==> config.mk <==
export PLATFORM = ihp-sg13g2
export DESIGN_NAME = nec_ir_decoder
export DESIGN_NICKNAME = d
export VERILOG_FILES = /design/src/rtl/nec_ir_decoder.sv
export SDC_FILE = /design/constraint.sdc
export NUM_CORES = 1
export LEC_CHECK = 0
export BUFFER_PORTS_ARGS = -buffer_cell sg13g2_buf_2
export CELL_PAD_IN_SITES_DETAIL_PLACEMENT = 1
export CELL_PAD_IN_SITES_GLOBAL_PLACEMENT = 1
export CORE_UTILIZATION = 46
export DETAILED_ROUTE_END_ITERATION = 6
export HOLD_SLACK_MARGIN = 0.02
export PLACE_DENSITY = 0.8
export SYNTH_ARGS = -nofsm -noshare
export SYNTH_HDL_FRONTEND = slang
export SYNTH_SLANG_ARGS = --single-unit
==> constraint.sdc <==
create_clock -name clk_hz -period 1.3 [get_ports clk_hz]
set_input_delay 0.13 -clock clk_hz [delete_from_list [all_inputs] [get_ports clk_hz]]
set_output_delay 0.13 -clock clk_hz [all_outputs]
set_load 0.05 [all_outputs]
==> src/rtl/nec_ir_decoder.sv <==
// NEC infrared frame decoder: measures burst/space widths in microsecond ticks,
// validates leader, 32 data bits and complement bytes, and flags repeat frames.
module nec_ir_decoder #(
  parameter int CLK_FREQ   = 1_000_000,
  parameter int CHECK_ADDR = 1,
  parameter int TIMEOUT_US = 12000
) (
  input  logic       clk_hz,
  input  logic       rst_n,
  input  logic       ir_in,
  output logic [7:0] ir_code,
  output logic [7:0] ir_addr,
  output logic       ir_valid,
  output logic       ir_repeat,
  output logic       ir_err,
  output logic       ir_busy
);

  // state     | meaning
  // IDLE      | waiting for leader burst
  // LEAD_LOW  | timing 9 ms leader burst
  // LEAD_HIGH | timing leader space (data or repeat)
  // BIT_LOW   | timing bit burst
  // BIT_HIGH  | timing bit space, shifting in data
  // STOP_LOW  | timing final stop burst
  // CHECK     | verifying complement bytes
  // REP_STOP  | timing repeat-frame stop burst
  // ERR       | one-cycle error strobe
  typedef enum logic [3:0] {
    IDLE, LEAD_LOW, LEAD_HIGH, BIT_LOW, BIT_HIGH, STOP_LOW, CHECK, REP_STOP, ERR
  } state_t;

  localparam int PRE_MAX = CLK_FREQ / 1_000_000 - 1;
  localparam int PRE_W   = (PRE_MAX > 0) ? $clog2(PRE_MAX + 1) : 1;
  localparam logic [13:0] TIMEOUT = 14'(TIMEOUT_US);

  function automatic logic in_win(input logic [13:0] w, input logic [13:0] lo,
                                  input logic [13:0] hi);
    return (w >= lo) && (w <= hi);
  endfunction

  state_t           state, state_nx;
  logic [PRE_W-1:0] pre;
  logic             tick;
  logic             s1, s2, s3;
  logic             fall, rise;
  logic [13:0]      width;
  logic [31:0]      shift, shift_nx;
  logic [4:0]       bit_cnt, bit_cnt_nx;
  logic             have_code;
  logic             valid_nx, repeat_nx, err_nx, load;
  logic             lead_l, lead_h_data, lead_h_rep, bit_l, bit1_h;
  logic             cmd_ok, addr_ok, waiting, timeout;

  assign tick = (pre == PRE_W'(PRE_MAX));
  assign fall = s3 & ~s2;
  assign rise = ~s3 & s2;

  always_ff @(posedge clk_hz or negedge rst_n) begin
    if (!rst_n) begin
      pre   <= '0;
      s1    <= 1'b1;
      s2    <= 1'b1;
      s3    <= 1'b1;
      width <= '0;
    end else begin
      pre <= tick ? '0 : pre + 1'b1;
      s1  <= ir_in;
      s2  <= s1;
      s3  <= s2;
      // width is sampled by the FSM this cycle, then restarts for the new phase
      if (fall || rise)                width <= {13'd0, tick};
      else if (tick && width != 14'h3FFF) width <= width + 14'd1;
    end
  end

  assign lead_l      = in_win(width, 14'd8000, 14'd10000);
  assign lead_h_data = in_win(width, 14'd4000, 14'd5000);
  assign lead_h_rep  = in_win(width, 14'd2000, 14'd2500);
  assign bit_l       = in_win(width, 14'd400,  14'd700);
  assign bit1_h      = in_win(width, 14'd1400, 14'd1900);
  assign cmd_ok      = (shift[23:16] == ~shift[31:24]);
  assign addr_ok     = (CHECK_ADDR == 0) || (shift[7:0] == ~shift[15:8]);
  assign waiting     = (state != IDLE) && (state != CHECK) && (state != ERR);
  assign timeout     = (width > TIMEOUT);
  assign ir_busy     = (state != IDLE);

  always_comb begin
    state_nx   = state;
    shift_nx   = shift;
    bit_cnt_nx = bit_cnt;
    valid_nx   = 1'b0;
    repeat_nx  = 1'b0;
    err_nx     = 1'b0;
    load       = 1'b0;
    case (state)
      IDLE:      if (fall) state_nx = LEAD_LOW;
      LEAD_LOW:  if (rise) state_nx = lead_l ? LEAD_HIGH : ERR;
      LEAD_HIGH: if (fall) begin
        if (lead_h_data) begin
          state_nx   = BIT_LOW;
          bit_cnt_nx = '0;
        end else if (lead_h_rep) state_nx = REP_STOP;
        else                     state_nx = ERR;
      end
      BIT_LOW:   if (rise) state_nx = bit_l ? BIT_HIGH : ERR;
      BIT_HIGH:  if (fall) begin
        if (bit_l || bit1_h) begin
          shift_nx = {bit1_h, shift[31:1]};
          if (bit_cnt == 5'd31) state_nx = STOP_LOW;
          else begin
            bit_cnt_nx = bit_cnt + 5'd1;
            state_nx   = BIT_LOW;
          end
        end else state_nx = ERR;
      end
      STOP_LOW:  if (rise) state_nx = bit_l ? CHECK : ERR;
      CHECK: begin
        if (cmd_ok && addr_ok) begin
          valid_nx = 1'b1;
          load     = 1'b1;
          state_nx = IDLE;
        end else state_nx = ERR;
      end
      REP_STOP:  if (rise) begin
        if (bit_l && have_code) begin
          repeat_nx = 1'b1;
          state_nx  = IDLE;
        end else state_nx = ERR;
      end
      ERR: begin
        err_nx   = 1'b1;
        state_nx = IDLE;
      end
      default:   state_nx = IDLE;
    endcase
    if (waiting && timeout) begin
      state_nx  = ERR;
      repeat_nx = 1'b0;
    end
  end

  always_ff @(posedge clk_hz or negedge rst_n) begin
    if (!rst_n) begin
      state     <= IDLE;
      shift     <= '0;
      bit_cnt   <= '0;
      have_code <= 1'b0;
      ir_code   <= 8'h00;
      ir_addr   <= 8'h00;
      ir_valid  <= 1'b0;
      ir_repeat <= 1'b0;
      ir_err    <= 1'b0;
    end else begin
      state     <= state_nx;
      shift     <= shift_nx;
      bit_cnt   <= bit_cnt_nx;
      ir_valid  <= valid_nx;
      ir_repeat <= repeat_nx;
      ir_err    <= err_nx;
      if (load) begin
        ir_code   <= shift[23:16];
        ir_addr   <= shift[7:0];
        have_code <= 1'b1;
      end
    end
  end

endmodule

==> results of run 1 <==
==> path summary, 6_finish.rpt <==
kind / start / end / slack [ps] / cells past startpoint
max in group asynchronous: rst_n / bit_cnt[3] / 790 / 3
min in group clk_hz: s1 / s2 / 200 / 0
hold / removal: rst_n / width[3] / 40 / 1
setup reg to reg: width[5] / bit_cnt[1] / -230 / 10
hold reg to reg: s1 / s2 / 200 / 0
setup / recovery: width[5] / bit_cnt[1] / -230 / 10
==> cells in the final DEF (no fill, tap or decap), drive strengths merged <==
cell         netlist  final
mux2              52     52
dlygate4sd3        0      1
a22oi              4      4
nor2b             10     10
or2                6      6
nor2              25     25
or3                3      3
nor3               7      7
nor4              18     18
buf               27    190
inv               16     18
xor2               4      4
a221oi             6      6
or4                1      1
a21o               6      6
o21ai             19     19
nand2b             9      9
a21oi             12     12
and3               3      3
nand2             27     27
dfrbpq            78     78
and2               9      9
nand4              6      6
nand3b             1      1
and4               5      5
nand3             10     10
xnor2             23     23
==> worst max-delay path: stages, from the launching register on <==
cell and delay, ps:
dfrbpq_2 190, buf_1 80, buf_1 150, nor2_1 110, nor4_1 210, a221oi_1 80
buf_2 120, nand3b_1 150, o21ai_1 110, buf_2 130, o21ai_1 70
==> through the flow <==
| step | util | total power [W] | setup slack [ps] | instances | hold slack [ps] |
|---|---|---|---|---|---|
| 2_1_floorplan | - | 0.003979 | -13.12 | 387 | 180.8 |
| 3_3_place_gp | 0.5149 | 0.004138 | -47.02 | 496 | 184.4 |
| 3_5_place_dp | 0.5149 | 0.004175 | -99.70 | 496 | 184.8 |
| 4_1_cts | 0.5576 | 0.005914 | -25.14 | 538 | 35.14 |
| 5_1_grt | 0.5830 | 0.006171 | -322.5 | 553 | 21.75 |
| 6_report | 0.5830 | 0.005962 | -226.4 | 553 | 40.99 |
==> where the power goes <==
part,switching [W],internal [W]
clock,0.000699,0.00104
combinational,0.000480,0.000299
sequential,0.0000746,0.00336
==> final cells by class <==
type / count / share of cell area
clock inverters: 2 / 0.001172
inverters: 16 / 0.009769
clock buffers: 30 / 0.05236
multi-input cells: 266 / 0.3468
flip-flops and latches: 78 / 0.4140
repair buffers: 161 / 0.1758
==> kinds of logic after synthesis <==
group                     after synthesis  synth area share
and+or+nand+nor                       140            0.1720
DFF                                    78            0.5058
muxes                                  52            0.1249
AOI/OAI and AO/OA                      47           0.06458
buffers and inverters                  43           0.08093
xor gates and xnor gates               27           0.05187
==> state kept, by name, indices dropped and copies added (netlist names), 4 cells and up <==
register,count
shift,32
bit_cnt,5
ir_code,8
state,4
width,14
ir_addr,8
==> layer usage <==
layer | vias up | part of all wire | GRT usage
Metal4 | 6 | 0.061 | 0.002241
Metal1 | 1733 | - | -
Metal5 | - | 0.0025 | 0
Metal2 | 1734 | 0.55 | 0.2258
Metal3 | 134 | 0.39 | 0.1197
==> timing repair <==
action                     4_1_cts  5_1_grt
hold endpoints to repair         1        0
setup buffers                    9       15
hold buffers                     1        0
gates resized for setup         23       32
pin swaps                       14       22
setup endpoints to repair       58       63
==> flow_metrics.tcl, run 1 <==
set metrics [dict create \
    status "complete, but fails checks" \
    failing_checks "max-fanout violations, negative setup slack" \
    die_area_um2 26620 \
    core-area_um2 15930 \
    grtUsageTotal 0.08383 \
    dpl-instance-area_um2 8201 \
    synth.yosys.warnings 1 \
    power_density_nw_per_um2 642.1 \
    crit_path_max_fanout 5 \
    cts_tree "built" \
    design.final.nets 543 \
    finalSetupTns_ps -5783 \
    ff_latch_area_um2 3845 \
    drtIter0Drc 206 \
    grt_max_degree 17 \
    worstPathArrival_ps 1740 \
    portBuffers 22 \
    drc 0 \
    wl_metal2_mm 9.429 \
    detail_route.wirelength_mm 17.16 \
    dp_hpwl_mm 10.98 \
    tightest_slew_ps 347.8 \
    n_tap_cell 0 \
    clkSinkCount 78 \
    final_period_minus_worst_setup_slack_ps 1526 \
    netlist.top_cell.by_area "dfrbpq_1" \
    synth_most_common_cell "dfrbpq_1" \
    max_freq_ghz 0.6551 \
    layout.cell_area.non_filler_um2 9286 \
    final-setup-viol-count 43 \
    first_global_vias 3705 \
    timing.hold.worst.class "in2async" \
    drv_fanout 1 \
    yosys-top-cells-area "dfrbpq_1, mux2_1, xnor2_1" \
    global_route_wire_length_before_repair_mm 25.24 \
    antenna_cells 0 \
    wl_metal3_mm 6.651 \
    avgViaCountPerCell 6.523 \
    multi_input_comb_area_um2 3221 \
    synth_top_area_share 0.5058 \
    final_min_period_over_clock_period 1.174 \
    list_of_most_frequent_post_synthesis_cells "dfrbpq_1, mux2_1, nand2_1, nor2_1, xnor2_1" \
    area.growth.synth_to_final_pct 22.91 \
    dr_total_vias 3607 \
    gp_congestion 0.4930 \
    ant_nets 0 \
    synth_seq_area_share 0.5058 \
    leakage_dissipation_nw 416.7 \
    metal4WireLength_mm 1.039 \
    final_hold_viol_count 0 \
    cts.htree.levels 4 \
    final_layout_size_suffix_gt1_frac 0.1989 \
    kind_of_start_point_of_the_critical_path "flop" \
    fp.dieW_um 163.2 \
    endpoint_kind_of_the_worst_setup_timing_path "flop" \
    detailedRoute.firstPassIterationCount 4 \
    grt_setup_unrepaired "yes" \
    cell_variety_after_synth 34 \
    wire_per_inst_um 31.04 \
    cts_root_buf "buf_4" \
    clkLatencyLatePin_ps 330 \
    clk_path_buf_depth 2 \
    syn_nets 390 \
    grt_antenna_before_repair 0 \
    crit_type "reg2reg" \
    clk_pin_slew_ps 30 \
    synth_flop_cell "dfrbpq_1" \
    syn_avg_cell_area_um2 19.52 \
    required_ps 1510 \
    synth-seq-cells 78 \
    ir_worst_vdd_uv 10790 \
    rows 33 \
    slew_limit_headroom 0.8613 \
    max_cap_violations 0 \
    post_synth_instance_area_um2 7555 \
    timing.final.max_slew_violations 0 \
    skew_ps 5.834 \
    floorplan.initialDensity 0.4744 \
    cts_inserted_buffers 17 \
    die_y_um 163.2 \
    worst_slack_ps -226.4 \
    num_io_pins 23 \
    nFillCells 1007 \
    grt_residual_overflow 0 \
    syn_inst 387 \
]
(Power assumes the default switching activity.)
==> run 2: changes to the inputs <==
- RECOVER_POWER: default -> 100
==> run 2 against run 1 <==
The flow still finishes with violations (max-fanout violations, negative setup slack). Die area unchanged. Clock-buffer cell count unchanged. Via count increased by 1.7%. Sequential share of layout area increased by 0.29 points. Critical endpoint unchanged. Largest cell class unchanged. Largest power group unchanged. Highest routed layer is now Metal4.
==> flow_metrics.tcl, run 2 (same netlist as run 1, synthesis figures left out) <==
set metrics [dict create \
    status "complete, but fails checks" \
    failing_checks "max-fanout violations, negative setup slack" \
    grtUsageTotal 0.08383 \
    first_global_vias 3705 \
    cellInternalPower_w 0.004705 \
    clkSinkCount 78 \
    final_period_minus_worst_setup_slack_ps 1510 \
    clkLatencyLatePin_ps 340 \
    grt_residual_overflow 0 \
    worst_slack_ps -209.9 \
    max_freq_ghz 0.6623 \
    skew_ps 6.603 \
    post-place-cells 496 \
    leakage_dissipation_nw 418.2 \
    wire_per_inst_um 30.88 \
    n_tap_cell 0 \
    most_common_cell_after_layout_fill_and_taps_aside "buf_1" \
    finalSetupTns_ps -7274 \
    clk_path_buf_depth 2 \
    rows 33 \
    final-setup-viol-count 59 \
    slew_limit_headroom 0.8593 \
    num_io_pins 23 \
    worstPathArrival_ps 1730 \
    startpoint "width[5]" \
    design.final.nets 543 \
    grt_setup_unrepaired "yes" \
    portBuffers 22 \
    final_min_period_over_clock_period 1.161 \
    grt.metal4_usage 0.002241 \
    clk_pin_slew_ps 40 \
    detail_route.wirelength_mm 17.08 \
    timing.final.max_slew_violations 0 \
    gp_congestion 0.4930 \
    grt.metal2_usage 0.2258 \
    crit_path_max_fanout 5 \
    kind_of_start_point_of_the_critical_path "flop" \
    worst_r2r_path_depth 10 \
    switching_fraction 0.2102 \
    dp_hpwl_mm 10.98 \
    pwr-share-clk 0.293 \
    drc 0 \
    fp.dieW_um 163.2 \
    cts_root_buf "buf_4" \
    max_cap_violations 0 \
    drtIter0Drc 200 \
    ir_worst_vdd_uv 10690 \
    avgViaCountPerCell 6.631 \
    largest_register_ff_count 32 \
    cts_tree "built" \
    biggest_registers_after_layout "shift: 32 flops, width: 14 flops" \
    endpoint_kind_of_the_worst_setup_timing_path "flop" \
    die_area_um2 26620 \
    cts_inserted_buffers 17 \
    layout.cells.most_common_list "buf_1, dfrbpq_1, mux2_1, nand2_1, buf_8" \
    final_cells 553 \
    globalRoute.busiestLayer "Metal2" \
    tightest_slew_ps 352.8 \
    antenna_cells 0 \
    ant_nets 0 \
    final_hold_viol_count 0 \
    core-area_um2 15930 \
    required_ps 1520 \
    worst_r2r_endpoint "bit_cnt[1]" \
    timing.hold.worst.class "in2async" \
    die_y_um 163.2 \
    power_density_nw_per_um2 646.2 \
    registers.top_by_ff_count "shift" \
    power.net_switching_w 0.001253 \
    global_route_wire_length_before_repair_mm 25.24 \
    grt_max_degree 17 \
    portion_of_total_power_attributed_to_sequential_cells 0.577 \
    drv_fanout 1 \
    globalRoutemetal3Util 0.1197 \
    setup.reg_to_reg.worst_slack_ps -210 \
    cts.htree.levels 4 \
    detailedRoute.firstPassIterationCount 5 \
    final_layout_size_suffix_gt1_frac 0.1501 \
    crit_type "reg2reg" \
    grt_antenna_before_repair 0 \
    dr_total_vias 3667 \
    combinationalPowerShare 0.130 \
    area.growth.synth_to_final_pct 22.05 \
    floorplan.initialDensity 0.4744 \
    worst_r2r_startpoint "width[5]" \
]
==> run 2: power groups by stage <==
stage / clock (W) / sequential [W] / combinational (W)
floorplan: 0 / 0.00342 / 0.000554
detailed placement: 0 / 0.00347 / 0.000705
CTS: 0.00176 / 0.00344 / 0.000720
global placement: 0 / 0.00346 / 0.000674
global route: 0.00186 / 0.00345 / 0.000860
finish: 0.00175 / 0.00344 / 0.000772
==> run 2: worst max path at each step <==
stage,end,slack (ps),cells past startpoint
2_1_floorplan,shift[1],-10,9
3_3_place_gp,bit_cnt[0],-50,7
3_5_place_dp,state[2],-100,7
4_1_cts,shift[29],-30,7
5_1_grt,bit_cnt[1],-320,10
6_report,bit_cnt[1],-210,10
==> run 2: through the flow <==
stage / worst slack (ps) / cell area (um2) / total power [W] / util / hold WS, ps
6_report: -209.9 / 9221 / 0.005958 / 0.5789 / 115.6
5_1_grt: -322.5 / 9221 / 0.006167 / 0.5789 / 116.7
4_1_cts: -25.14 / 8881 / 0.005914 / 0.5576 / 35.14
3_5_place_dp: -99.70 / 8201 / 0.004175 / 0.5149 / 184.8
3_3_place_gp: -47.02 / 8201 / 0.004138 / 0.5149 / 184.4
2_1_floorplan: -13.12 / 7557 / 0.003979 / - / 180.8
==> run 2: routing by layer <==
layer,part of all wire,routed length (um)
Metal5,0,0
Metal4,0.063,1073
Metal3,0.39,6663
Metal2,0.55,9341
==> run 2: final cells by class <==
type,count,area [um2]
fillers,1014,6706
flip-flops and latches,78,3845
multi-input cells,266,3206
repair buffers,161,1582
clock buffers,30,486.3
inverters,16,90.72
clock inverters,2,10.89
==> run 2: worst max-delay path, cell delays in order (launching register included) <==
cell      delay [ps]
dfrbpq_2         190
buf_1             80
buf_1            150
nor2_1           110
nor4_1           210
a221oi_1          80
buf_2            120
nand3b_1         150
o21ai_1          100
buf_2            130
o21ai_1           70
==> run 2: timing repair <==
| item | 4_1_cts | 5_1_grt |
|---|---|---|
| hold buffers | 1 | 0 |
| gates resized for setup | 23 | 32 |
| pin swaps | 14 | 22 |
| endpoints found under the hold margin | 1 | 0 |
| endpoints found under the setup margin | 58 | 63 |
| setup buffers | 9 | 15 |
| cloned | 0 | 0 |
==> run 3: changes to the inputs <==
- ABC_AREA: default -> 1
- CORE_UTILIZATION: 46 -> 44
==> run 3 against run 2 <==
The flow still finishes with violations (max-fanout violations, negative setup slack). Synthesized area shrank 2.4%. Highest routed layer unchanged. Largest cell class unchanged. Sequential power shrank 2%. Routed wire length shrank 2.4%. Clock power shrank 9%.
==> flow_metrics.tcl, run 3 <==
set metrics [dict create \
    status "complete, but fails checks" \
    failing_checks "max-fanout violations, negative setup slack" \
    timing.final.max_slew_violations 0 \
    clk_path_buf_depth 2 \
    core-area_um2 16110 \
    worst_r2r_startpoint "width[5]" \
    setup.reg_to_reg.worst_slack_ps -100 \
    dr_total_vias 3909 \
    global_route_wire_length_before_repair_mm 23.33 \
    clkLatencyLatePin_ps 340 \
    worst_r2r_path_depth 12 \
    synth.yosys.warnings 1 \
    largest_register_ff_count 32 \
    power_density_nw_per_um2 580.1 \
    synth-seq-cells 78 \
    dp_hpwl_mm 11.00 \
    fp.dieW_um 164.5 \
    design.final.nets 654 \
    ff_latch_area_um2 3852 \
    detailedRoute.firstPassIterationCount 4 \
    gp_congestion 0.4638 \
    max_freq_ghz 0.7145 \
    leakage_dissipation_nw 403.2 \
    n_tap_cell 0 \
    endpoint_kind_of_the_worst_setup_timing_path "flop" \
    required_ps 1500 \
    num_io_pins 23 \
    worstPathArrival_ps 1600 \
    list_of_most_frequent_post_synthesis_cells "nand2_1, dfrbpq_1, o21ai_1, inv_1, nor2_1" \
    grt_max_degree 17 \
    skew_ps 7.372 \
    rows 33 \
    syn_inst 484 \
    die_y_um 164.5 \
    wl_metal2_mm 9.222 \
    cts_tree "built" \
    timing.critical_path.max_delay_family "simple AND/OR/NAND/NOR gates" \
    worst_slack_ps -99.67 \
    yosys-top-cells-area "dfrbpq_1, nand2_1, o21ai_1" \
    nFillCells 1160 \
    final_layout_size_suffix_gt1_frac 0.2104 \
    antenna_cells 0 \
    worst_r2r_endpoint "shift[29]" \
    critPathBufInv 4 \
    wl_metal3_mm 6.627 \
    holdWs_ps 124.8 \
    floorplan.initialDensity 0.4580 \
    crit_type "reg2reg" \
    grt_setup_unrepaired "yes" \
    slew_limit_headroom 0.9045 \
    area.growth.synth_to_final_pct 24.15 \
    syn_avg_cell_area_um2 15.24 \
    timing.hold.worst.class "in2async" \
    cts_root_buf "buf_4" \
    netlist.top_cell.by_area "dfrbpq_1" \
    first_global_vias 3807 \
    grt_antenna_before_repair 0 \
    drc 0 \
    multi_input_comb_area_um2 3086 \
    metal4WireLength_um 817 \
    cts.htree.levels 4 \
    most_common_cell_after_layout_fill_and_taps_aside "buf_1" \
    layout.cells.most_common_list "buf_1, nand2_1, dfrbpq_1, o21ai_1, inv_1" \
    critical_path.slowest_cell "dfrbpq_2" \
    drv_fanout 1 \
    crit_path_cell_trace "inv_4, nand2_1, o21ai_1, nand2_2, nand2_2, nand2_2, nand3_1, buf_4, buf_2, buf_2, nand2_1, o21ai_1" \
    final_period_minus_worst_setup_slack_ps 1400 \
    biggest_registers_after_layout "shift: 32 flops, width: 14 flops" \
    finalSetupTns_ps -1277 \
    cts_inserted_buffers 17 \
    clkSinkCount 78 \
    critPathMostFrequentCell "nand2_2" \
    grtUsageTotal 0.07507 \
    die_area_um2 27060 \
    cell_variety_after_synth 29 \
    crit_path_max_fanout 6 \
    synth_top_area_share 0.5180 \
    syn_nets 487 \
    crit_path_max_cell_delay_ps 220 \
    synth_seq_area_share 0.5180 \
    kind_of_start_point_of_the_critical_path "flop" \
    final-setup-viol-count 28 \
    grt_residual_overflow 0 \
    drtIter0Drc 149 \
    final_hold_viol_count 0 \
    final_min_period_over_clock_period 1.077 \
    synth_flop_cell "dfrbpq_1" \
    detail_route.wirelength_mm 16.67 \
    portBuffers 22 \
    max_cap_violations 0 \
    wire_per_inst_um 25.60 \
    synth_most_common_cell "nand2_1" \
    ir_worst_vdd_uv 11450 \
    clk_pin_slew_ps 40 \
    tightest_slew_ps 239.4 \
    registers.top_by_ff_count "shift" \
    post_synth_instance_area_um2 7377 \
    avgViaCountPerCell 6.005 \
    ant_nets 0 \
]
==> run 3: cell count changes in the layout (fill, tap and decap cells not counted), sizes merged, moves of 15 or more <==
cell / before / now
nand2: 27 / 121
nand3: 10 / 28
mux2: 52 / 1
inv: 18 / 63
nor4: 18 / 3
xnor2: 23 / 4
o21ai: 19 / 59
nor2: 25 / 50
==> run 3: worst max-delay path by stage <==
stage / from / end / cells after the start
6_report: width[5] / shift[29] / 12
5_1_grt: width[5] / shift[29] / 12
4_1_cts: width[0] / state[1] / 13
3_5_place_dp: shift[22] / ir_code[1] / 9
3_3_place_gp: shift[6] / ir_code[2] / 9
2_1_floorplan: state[0] / state[1] / 7
==> run 3: cell families after synthesis <==
kind of cell,after synthesis,synth area share
AOI/OAI and AO/OA,80,0.09983
and+or+nand+nor,239,0.2752
muxes,1,0.002459
buffers and inverters,73,0.07895
DFF,78,0.5180
xor gates and xnor gates,13,0.02558
==> run 3: per-stage QoR <==
| stage | worst slack [ps] | power (W) | instance area (um2) | util | std cells |
|---|---|---|---|---|---|
| CTS | -1.693 | 0.005269 | 8629 | 0.5358 | 612 |
| global route | -182.5 | 0.005475 | 9159 | 0.5687 | 651 |
| detailed placement | -93.82 | 0.003700 | 8136 | 0.5051 | 588 |
| global placement | 1.232 | 0.003687 | 8136 | 0.5051 | 588 |
| finish | -99.67 | 0.005313 | 9159 | 0.5687 | 651 |
| floorplan | 144.4 | 0.003568 | 7377 | - | 484 |
==> run 3: layout make-up <==
cell class / instances / area share
Clock buffer: 17 / 0.04279
Multi-Input combinational cell: 333 / 0.3370
Clock inverter: 2 / 0.001189
Inverter: 61 / 0.04101
Timing Repair Buffer: 160 / 0.1575
Sequential cell: 78 / 0.4206
==> run 3: layer usage <==
layer / track usage / vias up / share of wire
Metal1: - / 1961 / -
Metal2: 0.1949 / 1840 / 0.55
Metal3: 0.1141 / 108 / 0.40
Metal4: 0 / 0 / 0.049
Metal5: 0 / - / 0
==> run 3: repair_timing <==
| action | 4_1_cts | 5_1_grt |
|---|---|---|
| setup endpoints to repair | 49 | 70 |
| pin swaps | 2 | 36 |
| setup buffers | 4 | 39 |
| hold buffers | 1 | 0 |
| resized for setup | 12 | 60 |
| hold endpoints to repair | 1 | 0 |
==> run 3: power by group <==
part | internal, W | switching, W | total (W)
clock network | 0.000932 | 0.000655 | 0.00159
logic | 0.000117 | 0.000250 | 0.000367
registers | 0.00332 | 0.0000414 | 0.00336
